--- src/rtl/rpm_config.sv ---
// Shared build-time defaults for the tachometer chain (pulse timer -> period_to_rpm).
`ifndef RPM_CONFIG_SV
`define RPM_CONFIG_SV
`define RPM_WIDTH          16
`define RPM_CLK_HZ         1000
`define RPM_PULSES_PER_REV 1
`define RPM_STALL_PERIOD   30000
`endif

--- src/rtl/period_to_rpm_pkg.sv ---
// Shared types, defaults and the period classifier for the period -> rpm converter.
`include "rpm_config.sv"

package period_to_rpm_pkg;

    localparam int DEF_RPM_WIDTH      = `RPM_WIDTH;
    localparam int DEF_CLK_HZ         = `RPM_CLK_HZ;
    localparam int DEF_PULSES_PER_REV = `RPM_PULSES_PER_REV;
    localparam int DEF_STALL_PERIOD   = `RPM_STALL_PERIOD;

    typedef enum logic {
        ST_IDLE = 1'b0,
        ST_DIV  = 1'b1
    } state_t;

    typedef enum logic [1:0] {
        CLS_NORM  = 2'd0,
        CLS_ZERO  = 2'd1,
        CLS_STALL = 2'd2
    } cls_t;

    // Zero and stalled periods bypass the divider and report rpm = 0.
    function automatic cls_t classify_period(input longint unsigned p,
                                             input longint unsigned stall_p);
        cls_t c;
        c = CLS_NORM;
        if (p == 64'd0)
            c = CLS_ZERO;
        else if (p >= stall_p)
            c = CLS_STALL;
        return c;
    endfunction

endpackage

--- src/rtl/period_to_rpm_if.sv ---
// Period input / rpm output bundle between the pulse timer, this block and the display stage.
interface period_to_rpm_if #(
    parameter int W = 16
);
    logic [W-1:0] period;
    logic         period_change;
    logic [W-1:0] rpm;
    logic         rpm_valid;
    logic         busy;
    logic         zero_period;
    logic         stalled;

    modport master (
        output period, period_change,
        input  rpm, rpm_valid, busy, zero_period, stalled
    );

    modport slave (
        input  period, period_change,
        output rpm, rpm_valid, busy, zero_period, stalled
    );
endinterface

--- src/rtl/rpm_divider.sv ---
// Multi-cycle restoring divider: one quotient bit per clock, W clocks per division.
module rpm_divider
#(
    parameter int W = 16
)(
    input  logic         clk,
    input  logic         rst_n,
    input  logic         start,
    input  logic [W-1:0] dividend,
    input  logic [W-1:0] divisor,
    output logic [W-1:0] quotient,
    output logic         done
);

    localparam int CW = $clog2(W + 1);

    logic          r_active;
    logic [CW-1:0] r_cnt;
    logic [W-1:0]  r_rem;
    logic [W-1:0]  r_dvd;
    logic [W-2:0]  r_quo;

    logic [W:0]    w_shift;
    logic          w_fit;
    logic [W-1:0]  w_diff;
    logic [W-1:0]  w_quo_nxt;

    // Remainder stays below the divisor, so the subtraction never needs bit W.
    assign w_shift   = {r_rem, r_dvd[W-1]};
    assign w_fit     = (w_shift >= {1'b0, divisor});
    assign w_diff    = w_shift[W-1:0] - divisor;
    assign w_quo_nxt = {r_quo, w_fit};

    // The final quotient is taken combinationally on the last step, so the
    // stored partial quotient never needs its top bit.
    assign quotient  = w_quo_nxt;
    assign done      = r_active && (r_cnt == '0);

    always_ff @(posedge clk) begin
        if (!rst_n) begin
            r_active <= 1'b0;
            r_cnt    <= '0;
            r_rem    <= '0;
            r_dvd    <= '0;
            r_quo    <= '0;
        end else if (start) begin
            r_active <= 1'b1;
            r_cnt    <= CW'(W - 1);
            r_rem    <= '0;
            r_dvd    <= dividend;
            r_quo    <= '0;
        end else if (r_active) begin
            r_rem    <= w_fit ? w_diff : w_shift[W-1:0];
            r_dvd    <= {r_dvd[W-2:0], 1'b0};
            r_quo    <= w_quo_nxt[W-2:0];
            r_cnt    <= r_cnt - 1'b1;
            if (r_cnt == '0)
                r_active <= 1'b0;
        end
    end

endmodule

--- src/rtl/period_to_rpm.sv ---
// Converts the pulse timer's averaged period into rpm = NUMERATOR / period with a one-cycle valid strobe.
module period_to_rpm
    import period_to_rpm_pkg::*;
#(
    parameter int RPM_WIDTH      = DEF_RPM_WIDTH,
    parameter int CLK_HZ         = DEF_CLK_HZ,
    parameter int PULSES_PER_REV = DEF_PULSES_PER_REV,
    parameter int STALL_PERIOD   = DEF_STALL_PERIOD
)(
    input  logic           clk,
    input  logic           rst_n,
    period_to_rpm_if.slave bus
);

    localparam longint unsigned NUMERATOR = (PULSES_PER_REV > 0) ?
        (longint'(CLK_HZ) * 64'd60) / longint'(PULSES_PER_REV) : 64'd0;
    localparam logic [RPM_WIDTH-1:0] NUM_W = RPM_WIDTH'(NUMERATOR);

    if (PULSES_PER_REV < 1) begin : g_ppr_chk
        $error("period_to_rpm: PULSES_PER_REV must be >= 1");
    end
    if (NUMERATOR >= (64'd1 << RPM_WIDTH)) begin : g_num_chk
        $error("period_to_rpm: NUMERATOR does not fit in RPM_WIDTH");
    end
    if (STALL_PERIOD < 1) begin : g_stall_chk
        $error("period_to_rpm: STALL_PERIOD must be >= 1");
    end

    state_t               r_state;
    state_t               w_state_nxt;
    logic                 r_chg_q;
    logic [RPM_WIDTH-1:0] r_div_q;
    logic                 r_pend_zero;
    logic                 r_pend_stall;
    logic [RPM_WIDTH-1:0] r_rpm;
    logic                 r_rpm_valid;
    logic                 r_zero;
    logic                 r_stall;

    logic                 w_event;
    cls_t                 w_cls;
    logic                 w_start;
    logic                 w_div_done;
    logic [RPM_WIDTH-1:0] w_quot;

    assign w_event = (bus.period_change != r_chg_q);
    assign w_cls   = classify_period(64'(bus.period), 64'(STALL_PERIOD));

    rpm_divider #(.W(RPM_WIDTH)) u_div (
        .clk      (clk),
        .rst_n    (rst_n),
        .start    (w_start),
        .dividend (NUM_W),
        .divisor  (r_div_q),
        .quotient (w_quot),
        .done     (w_div_done)
    );

    always_comb begin
        w_state_nxt = r_state;
        w_start     = 1'b0;
        case (r_state)
            ST_IDLE: begin
                if (w_event && (w_cls == CLS_NORM)) begin
                    w_start     = 1'b1;
                    w_state_nxt = ST_DIV;
                end
            end
            ST_DIV: begin
                if (w_div_done)
                    w_state_nxt = ST_IDLE;
            end
            default: w_state_nxt = ST_IDLE;
        endcase
    end

    always_ff @(posedge clk) begin
        if (!rst_n) begin
            r_state <= ST_IDLE;
            r_chg_q <= 1'b0;
        end else begin
            r_state <= w_state_nxt;
            r_chg_q <= bus.period_change;
        end
    end

    // Events seen during DIV are dropped; the timer keeps toggling, so the next
    // IDLE event picks up a fresh period anyway.
    always_ff @(posedge clk) begin
        if (!rst_n) begin
            r_div_q      <= '0;
            r_pend_zero  <= 1'b0;
            r_pend_stall <= 1'b0;
            r_rpm        <= '0;
            r_rpm_valid  <= 1'b0;
            r_zero       <= 1'b0;
            r_stall      <= 1'b0;
        end else begin
            r_rpm_valid  <= 1'b0;
            r_pend_zero  <= 1'b0;
            r_pend_stall <= 1'b0;
            if ((r_state == ST_IDLE) && w_event) begin
                r_div_q      <= bus.period;
                r_pend_zero  <= (w_cls == CLS_ZERO);
                r_pend_stall <= (w_cls == CLS_STALL);
            end
            if (r_pend_zero || r_pend_stall) begin
                r_rpm       <= '0;
                r_rpm_valid <= 1'b1;
                r_zero      <= r_pend_zero;
                r_stall     <= r_pend_stall;
            end
            if ((r_state == ST_DIV) && w_div_done) begin
                r_rpm       <= w_quot;
                r_rpm_valid <= 1'b1;
                r_zero      <= 1'b0;
                r_stall     <= 1'b0;
            end
        end
    end

    assign bus.rpm         = r_rpm;
    assign bus.rpm_valid   = r_rpm_valid;
    assign bus.busy        = (r_state == ST_DIV);
    assign bus.zero_period = r_zero;
    assign bus.stalled     = r_stall;

endmodule

--- src/flat_wrapper.sv ---
// flat-port wrapper written by rule: the top's interface ports become plain ports
module period_to_rpm_flat import period_to_rpm_pkg::*;
#(
    parameter int RPM_WIDTH      = DEF_RPM_WIDTH,
    parameter int CLK_HZ         = DEF_CLK_HZ,
    parameter int PULSES_PER_REV = DEF_PULSES_PER_REV,
    parameter int STALL_PERIOD   = DEF_STALL_PERIOD
)
  (clk, rst_n, bus_period, bus_period_change, bus_rpm, bus_rpm_valid, bus_busy, bus_zero_period, bus_stalled);
  period_to_rpm_if #(.W((16))) bus_i ();
  input  logic clk;
  input  logic rst_n;
  input wire logic [$bits(bus_i.period)-1:0] bus_period;
  input wire logic [$bits(bus_i.period_change)-1:0] bus_period_change;
  output wire logic [$bits(bus_i.rpm)-1:0] bus_rpm;
  output wire logic [$bits(bus_i.rpm_valid)-1:0] bus_rpm_valid;
  output wire logic [$bits(bus_i.busy)-1:0] bus_busy;
  output wire logic [$bits(bus_i.zero_period)-1:0] bus_zero_period;
  output wire logic [$bits(bus_i.stalled)-1:0] bus_stalled;
  assign bus_i.period = bus_period;
  assign bus_i.period_change = bus_period_change;
  assign bus_rpm = bus_i.rpm;
  assign bus_rpm_valid = bus_i.rpm_valid;
  assign bus_busy = bus_i.busy;
  assign bus_zero_period = bus_i.zero_period;
  assign bus_stalled = bus_i.stalled;
  period_to_rpm #(.RPM_WIDTH(RPM_WIDTH), .CLK_HZ(CLK_HZ), .PULSES_PER_REV(PULSES_PER_REV), .STALL_PERIOD(STALL_PERIOD)) u_core (.clk(clk), .rst_n(rst_n), .bus(bus_i));
endmodule
--- config.mk ---
export PLATFORM = asap7
export DESIGN_NAME = period_to_rpm_flat
export DESIGN_NICKNAME = d
export VERILOG_FILES = /design/src/rtl/period_to_rpm_pkg.sv /design/src/rtl/period_to_rpm_if.sv /design/src/rtl/rpm_divider.sv /design/src/rtl/period_to_rpm.sv /design/src/flat_wrapper.sv
export VERILOG_INCLUDE_DIRS = /design/src /design/src/rtl
export SDC_FILE = /design/constraint.sdc
export NUM_CORES = 1
export LEC_CHECK = 0
export BUFFER_PORTS_ARGS = -buffer_cell BUFx2_ASAP7_75t_R
export CORE_MARGIN = 1.2
export CORE_UTILIZATION = 35
export CORNER = WC
export DETAILED_ROUTE_END_ITERATION = 7
export PLACE_DENSITY = 0.64
export SLEW_MARGIN = 20
export SYNTH_ARGS = -nofsm -noshare
export SYNTH_HDL_FRONTEND = slang
export SYNTH_SLANG_ARGS = --single-unit
--- constraint.sdc ---
# times in ps, capacitances in fF
create_clock -name clk -period 1120 [get_ports clk]
set_input_delay 112 -clock clk [delete_from_list [all_inputs] [get_ports clk]]
set_output_delay 112 -clock clk [all_outputs]
set_load 2 [all_outputs]
After elaboration in Yosys (flattened, before gate mapping)
Index checks and enable logic that the tools add are counted.
{"block": "word_totals", "ff_bits": 87, "out_inout_bits": 20, "memories": 0, "latchBits": 0, "word_cells": 56, "mem_bits_rw": 0, "mem_bits_ro": 0, "inputBits": 19}
{"block": "classes", "n_eq_ne": 3, "order_cmp": 2, "reduce_logical": 13, "mul": 0, "n_mux": 18, "n_shift": 0, "bitwise_logic": 2, "n_div": 0, "n_addsub": 2}
{"op": "$mux W16", "n": 5}
{"op": "$ge A17 B16 Y1", "n": 1}
{"op": "$ge A16 B15 Y1 const B", "n": 1}
{"op": "$logic_not A16 Y1", "n": 1}
{"op": "$sub A16 B16 Y16", "n": 1}
{"op": "$mux W1", "n": 8}
{"op": "$mux W4", "n": 2}
{"op": "$logic_not A5 Y1", "n": 1}
{"op": "$sub A5 B1 Y5 const B", "n": 1}
{"op": "$logic_and A1 B1 Y1", "n": 4}
{"op": "$mux W2", "n": 2}
{"op": "$reduce_bool A2 Y1", "n": 2}
{"op": "$reduce_or A2 Y1", "n": 2}
{"op": "$eq A2 B1 Y1 const B", "n": 1}
{"op": "$eq A2 B2 Y1 const B", "n": 1}
{"op": "$logic_not A2 Y1", "n": 1}
{"op": "$not A1 Y1", "n": 2}
{"op": "$pmux W1 S2", "n": 1}
{"op": "$reduce_and A2 Y1", "n": 1}
{"op": "$logic_or A1 B1 Y1", "n": 1}
{"op": "$ne A1 B1 Y1", "n": 1}

Logic depth before layout (Yosys ltp)
{"block": "depth", "word_depth": 8, "depth_mapped": 11, "ltp_nobuf": 10}

Hierarchy
From an unflattened synthesis, not the netlist that was laid out.
{"block": "hier_totals", "cells_unflattened": 605, "hier_area_um2": 74.300}
{"mod": "rpm_divider", "instances": 1, "area_per_inst_um2": 49.601, "cells_each": 404, "seq_area_each_um2": 15.455}
{"mod": "period_to_rpm", "instances": 1, "area_per_inst_um2": 24.699, "cells_each": 201, "seq_area_each_um2": 11.372}

Least setup slack after synthesis
Ideal clock, no wire load.
{"block": "synth_timing", "kind": "register -> register", "start": "register u_core.r_div_q[0]", "end": "register u_core.u_div.r_rem[10]", "required_time_ps": 1092.4, "arrival_time_ps": 507.9, "setup_slack_ps": 584.5, "stages_incl_launch_ff": 12, "setup_time_ps": 27.6, "path_buffers": 1, "synth_period_minus_slack_ps": 535.5, "cell_sequence": "DFFHQNx1 INVx1 AND2x2 FAx1 MAJx2 OA211x2 OA21x2 OR2x2 XOR2x2 AO21x1 OA211x2 BUFx2"}
{"block": "synth_via", "elab_chain_cells": 2, "word_cells_on_any_way": 3, "cone_classes": "add/sub: 1; order compare: 1; mux: 1"}
{"element": "start, declared", "line_no": "period_to_rpm.sv:32", "rtl": "logic [RPM_WIDTH-1:0] r_div_q;"}
{"element": "start signal, assigned", "line_no": "period_to_rpm.sv:103", "rtl": "r_div_q <= bus.period;"}
{"element": "$sub A16 B16 Y16 / $ge A17 B16 Y1 (equally long branches)", "line_no": "rpm_divider.sv:31, rpm_divider.sv:30"}
{"element": "$mux W16 (*)", "line_no": "rpm_divider.sv:53", "rtl": "r_rem <= w_fit ? w_diff : w_shift[W-1:0];"}
{"element": "end signal, assigned", "line_no": "rpm_divider.sv:53"}
{"element": "end, declared", "line_no": "rpm_divider.sv:19", "rtl": "logic [W-1:0] r_rem;"}
Every way passes the cells marked *; elsewhere a longest branch is shown, timed or not.
A chain may end at the register's enable or synchronous reset.

Final worst setup path
{"block": "layout_timing", "start": "register u_core.u_div.r_active", "end": "register u_core.r_rpm[0] (netlist: u_core.bus.rpm[0])"}
{"block": "layout_via", "elab_chain_cells": 3, "word_cells_on_any_way": 4, "cone_classes": "mux: 1; reduce/logical: 3"}
{"element": "start, declared", "line_no": "rpm_divider.sv:17", "rtl": "logic r_active;"}
{"element": "start signal, assigned", "line_no": "rpm_divider.sv:41", "rtl": "r_active <= 1'b0;"}
{"element": "start signal, assigned", "line_no": "rpm_divider.sv:47", "rtl": "r_active <= 1'b1;"}
{"element": "start signal, assigned", "line_no": "rpm_divider.sv:58", "rtl": "r_active <= 1'b0;"}
{"element": "$logic_and A1 B1 Y1 (*)", "line_no": "rpm_divider.sv:37", "rtl": "assign done = r_active && (r_cnt == '0);"}
{"element": "$logic_and A1 B1 Y1 (*)", "line_no": "period_to_rpm.sv:113", "rtl": "if ((r_state == ST_DIV) && w_div_done) begin"}
{"element": "$mux W16 / $reduce_bool A2 Y1 (equally long branches)"}
{"element": "end signal, assigned", "line_no": "period_to_rpm.sv:114", "rtl": "r_rpm <= w_quot;"}
{"element": "end, declared", "line_no": "period_to_rpm.sv:35", "rtl": "logic [RPM_WIDTH-1:0] r_rpm;"}
Marks and branches as above.

==> flow_summary.ini <==
[status]
run_status = finished clean

[timing]
setup_ws_ps = 357
fin_hold_ws_ps = 41.9
grt_setup_unrepaired = false
max_slew_margin_pct = 31.1
period_needed_ps = 763
fin_skew_ps = 8.30
slew_viol_final = 0
setup_tns_ps = 0
setup_viol = 0
max_freq_mhz = 1310
finalHoldViolations = 0
fin_crit_sh_pct = 68.2
tightest_slew_ps = 220

[detailed_routing]
drt_first_iter_violations = 99
avgViaCountPerCell = 7.02
dr_wl_m4_um = 77
routedLengthm2_um = 522
drtPass1Iterations = 4
final_antenna_net_count = 0
wl_per_cell_um = 1.96
dr_wl_m3_um = 686
highest_layer = M5
vias = 4778
drc = 0
drt-total-wl_um = 1340

[synthesis]
seq_area_frac_synth_pct = 33.7
synthCells = 587
async_reset_ff_share_pct = 0
ys.warnings.count = 1
synthesis.area_um2 = 75.3
synth_nets = 607
synth_flop_cell = DFFHQNx1
ys_ff_latch = 87
avgSynthCellArea_um2 = 0.128
yosysUniqueCellTypes = 42

[layout]
multi_input_area_um2 = 40.8
n_antenna_cell = 0
area_delta_synth_final_pct = 4.71
seqCellArea_um2 = 25.4
nNetsFinal = 590
layout-drive-gt1-share_pct = 42.3
n_fill_cell = 990

[placed_design]
place_congestion = 0.546
post-dp-hpwl_um = 1000
dp_slack_ps = 362
io_buffers = 38

[cts]
postCtsSetupBuffers = 0
clock_latency_ps = 100
cts_tree = built
cts_root_buffer = BUFx4
cts_resized = 0
cts_buffer_depth = 2
htreeDepth = 3
cts-hold-fix-buffers = 0
cts.sink_count = 87
cts_buffers = 9
path_clk_slew_ps = 45

[grt]
grt-ovfl-total = 0
grt_pass1_wl_um = 2190
grt_pass1_vias = 4571
grt_max_degree = 52
grtUsageTotal_pct = 5.80

[pwr]
leakage_nw = 956
powerDensity_nw_per_um2 = 2600
vdd_drop_max_mv = 0.600
p_total_uw = 205

[die]
io_pins = 39
die-area_um2 = 291
num_rows = 53
core_um2 = 209
dieWidth_um = 17.1
start_util_pct = 36.1
die_h_um = 17.1

[job]
max_cap_viol_count = 0

[min_path]
min_path_type = input pin to register

[worst_setup_path]
cp_data_arrival_time_ps = 860
cp-end-kind = register
critPathMaxFanout = 42
setup.worst_path.class = register to register
required_ps = 1217
start_kind = register
-- layer usage --
layer / track usage (%) / up-vias
M5: 2.03 / 0
M2: 12.5 / 2614
M7: 0 / -
M3: 12.2 / 200
M6: 0 / 0
M1: - / 1918
M4: 1.31 / 46
-- synth_stat cells (all sizes together) (2+ instances only) --
library cell / count / area [um^2]
AND2: 44 / 4.02
AND3: 18 / 1.57
AND4: 5 / 0.510
AND5: 2 / 0.233
AO21: 33 / 2.89
AO211: 2 / 0.467
AO22: 5 / 0.656
AO222: 2 / 0.350
AO32: 3 / 0.350
AOI211: 7 / 1.22
AOI221: 5 / 1.02
BUF: 75 / 6.17
DFFHQN: 87 / 25.4
INV: 67 / 2.99
MAJ: 6 / 0.787
NAND2: 52 / 4.55
NAND3: 2 / 0.452
NOR2: 6 / 0.525
OA21: 31 / 3.16
OA211: 53 / 6.18
OA31: 3 / 0.656
OAI21: 3 / 0.350
OAI22: 16 / 2.33
OR2: 6 / 0.525
OR3: 8 / 0.700
OR4: 5 / 0.510
OR5: 3 / 0.350
XNOR2: 28 / 4.58
XOR2: 6 / 0.977
-- cells by family (layout without fill, tap and decap cells) --
family                   Yosys count  count (layout)  synth area share, %
AO/OA/AOI/OAI                    165             165                 26.7
AND/OR/NAND/NOR                  152             152                 18.7
buffers and inverters            142             130                 12.2
flip-flops                        87              87                 33.7
XOR/XNOR                          34              34                 7.38
adder cells (fa/ha/maj)            7               7                 1.32
-- worst paths after layout --
kind         cells after the start  slack, ps             startpoint                end
max                              9        357  u_core.u_div.r_active  u_core.bus.rpm[0]
min reg2reg                      2        100  u_core.u_div.r_quo[8]  u_core.bus.rpm[9]
max reg2reg                      9        357  u_core.u_div.r_active  u_core.bus.rpm[0]
min                              2         42      bus_period_change     u_core.r_chg_q
-- cells in the final DEF, fill, tap and decap left out, drive strengths merged, types with 3 or more instances in the layout --
cell / instances
OA31: 3
OA211: 53
OA21: 31
OR5: 3
OAI21: 3
DFFHQN: 87
OR2: 6
AND4: 5
AO32: 3
CKINVDC: 5
AND2: 44
OAI22: 16
INV: 68
XNOR2: 28
MAJ: 6
AOI221: 5
XOR2: 6
NAND2: 52
AND3: 18
AOI211: 7
AO21: 33
OR3: 8
OR4: 5
BUF: 57
NOR2: 6
AO22: 5
-- cell type report --
| class | instances | share of cell area [%] |
|---|---|---|
| Tap cell | 106 | 3.92 |
| Clock inverter | 6 | 2.13 |
| Inverter | 67 | 3.79 |
| Multi-Input combinational cell | 358 | 51.7 |
| Sequential cell | 87 | 32.2 |
| Timing Repair Buffer | 47 | 4.83 |
| Clock buffer | 10 | 1.42 |
-- worst max-delay path, stage by stage, from the launching register on --
cell      delay, ps
DFFHQNx2        176
INVx4           107
AND2x2           58
AND4x1           55
INVx1            20
OR3x1            45
BUFx2            87
NAND3x2         122
OAI22x1          37
AND2x2           41
-- sequential cells by signal, indices dropped and copies added (netlist names) --
signal / cells
u_core.bus.zero_period: 1
u_core.bus.rpm: 16
u_core.u_div.r_quo: 15
u_core.bus.stalled: 1
u_core.bus.rpm_valid: 1
u_core.r_chg_q: 1
u_core.r_pend_stall: 1
u_core.u_div.r_cnt: 5
u_core.bus.busy: 1
u_core.r_pend_zero: 1
u_core.u_div.r_rem: 16
u_core.u_div.r_dvd: 11
u_core.r_div_q: 16
u_core.u_div.r_active: 1
-- where the power goes --
part | internal [mW] | total, mW | switching [mW]
Clock | 0.0176 | 0.0469 | 0.0293
Combinational | 0.0378 | 0.0693 | 0.0308
Sequential | 0.0806 | 0.0887 | 0.00785
-- per-stage QoR --
stage	cells	utilization [%]	area (um^2)
after floorplan	587	-	75.3
after global placement	659	36.1	75.2
after detailed placement	661	36.2	75.5
after CTS	677	37.5	78.3
after global routing	681	37.8	78.8
final	681	37.8	78.8
Note: power is estimated with default switching activity, not from simulation.
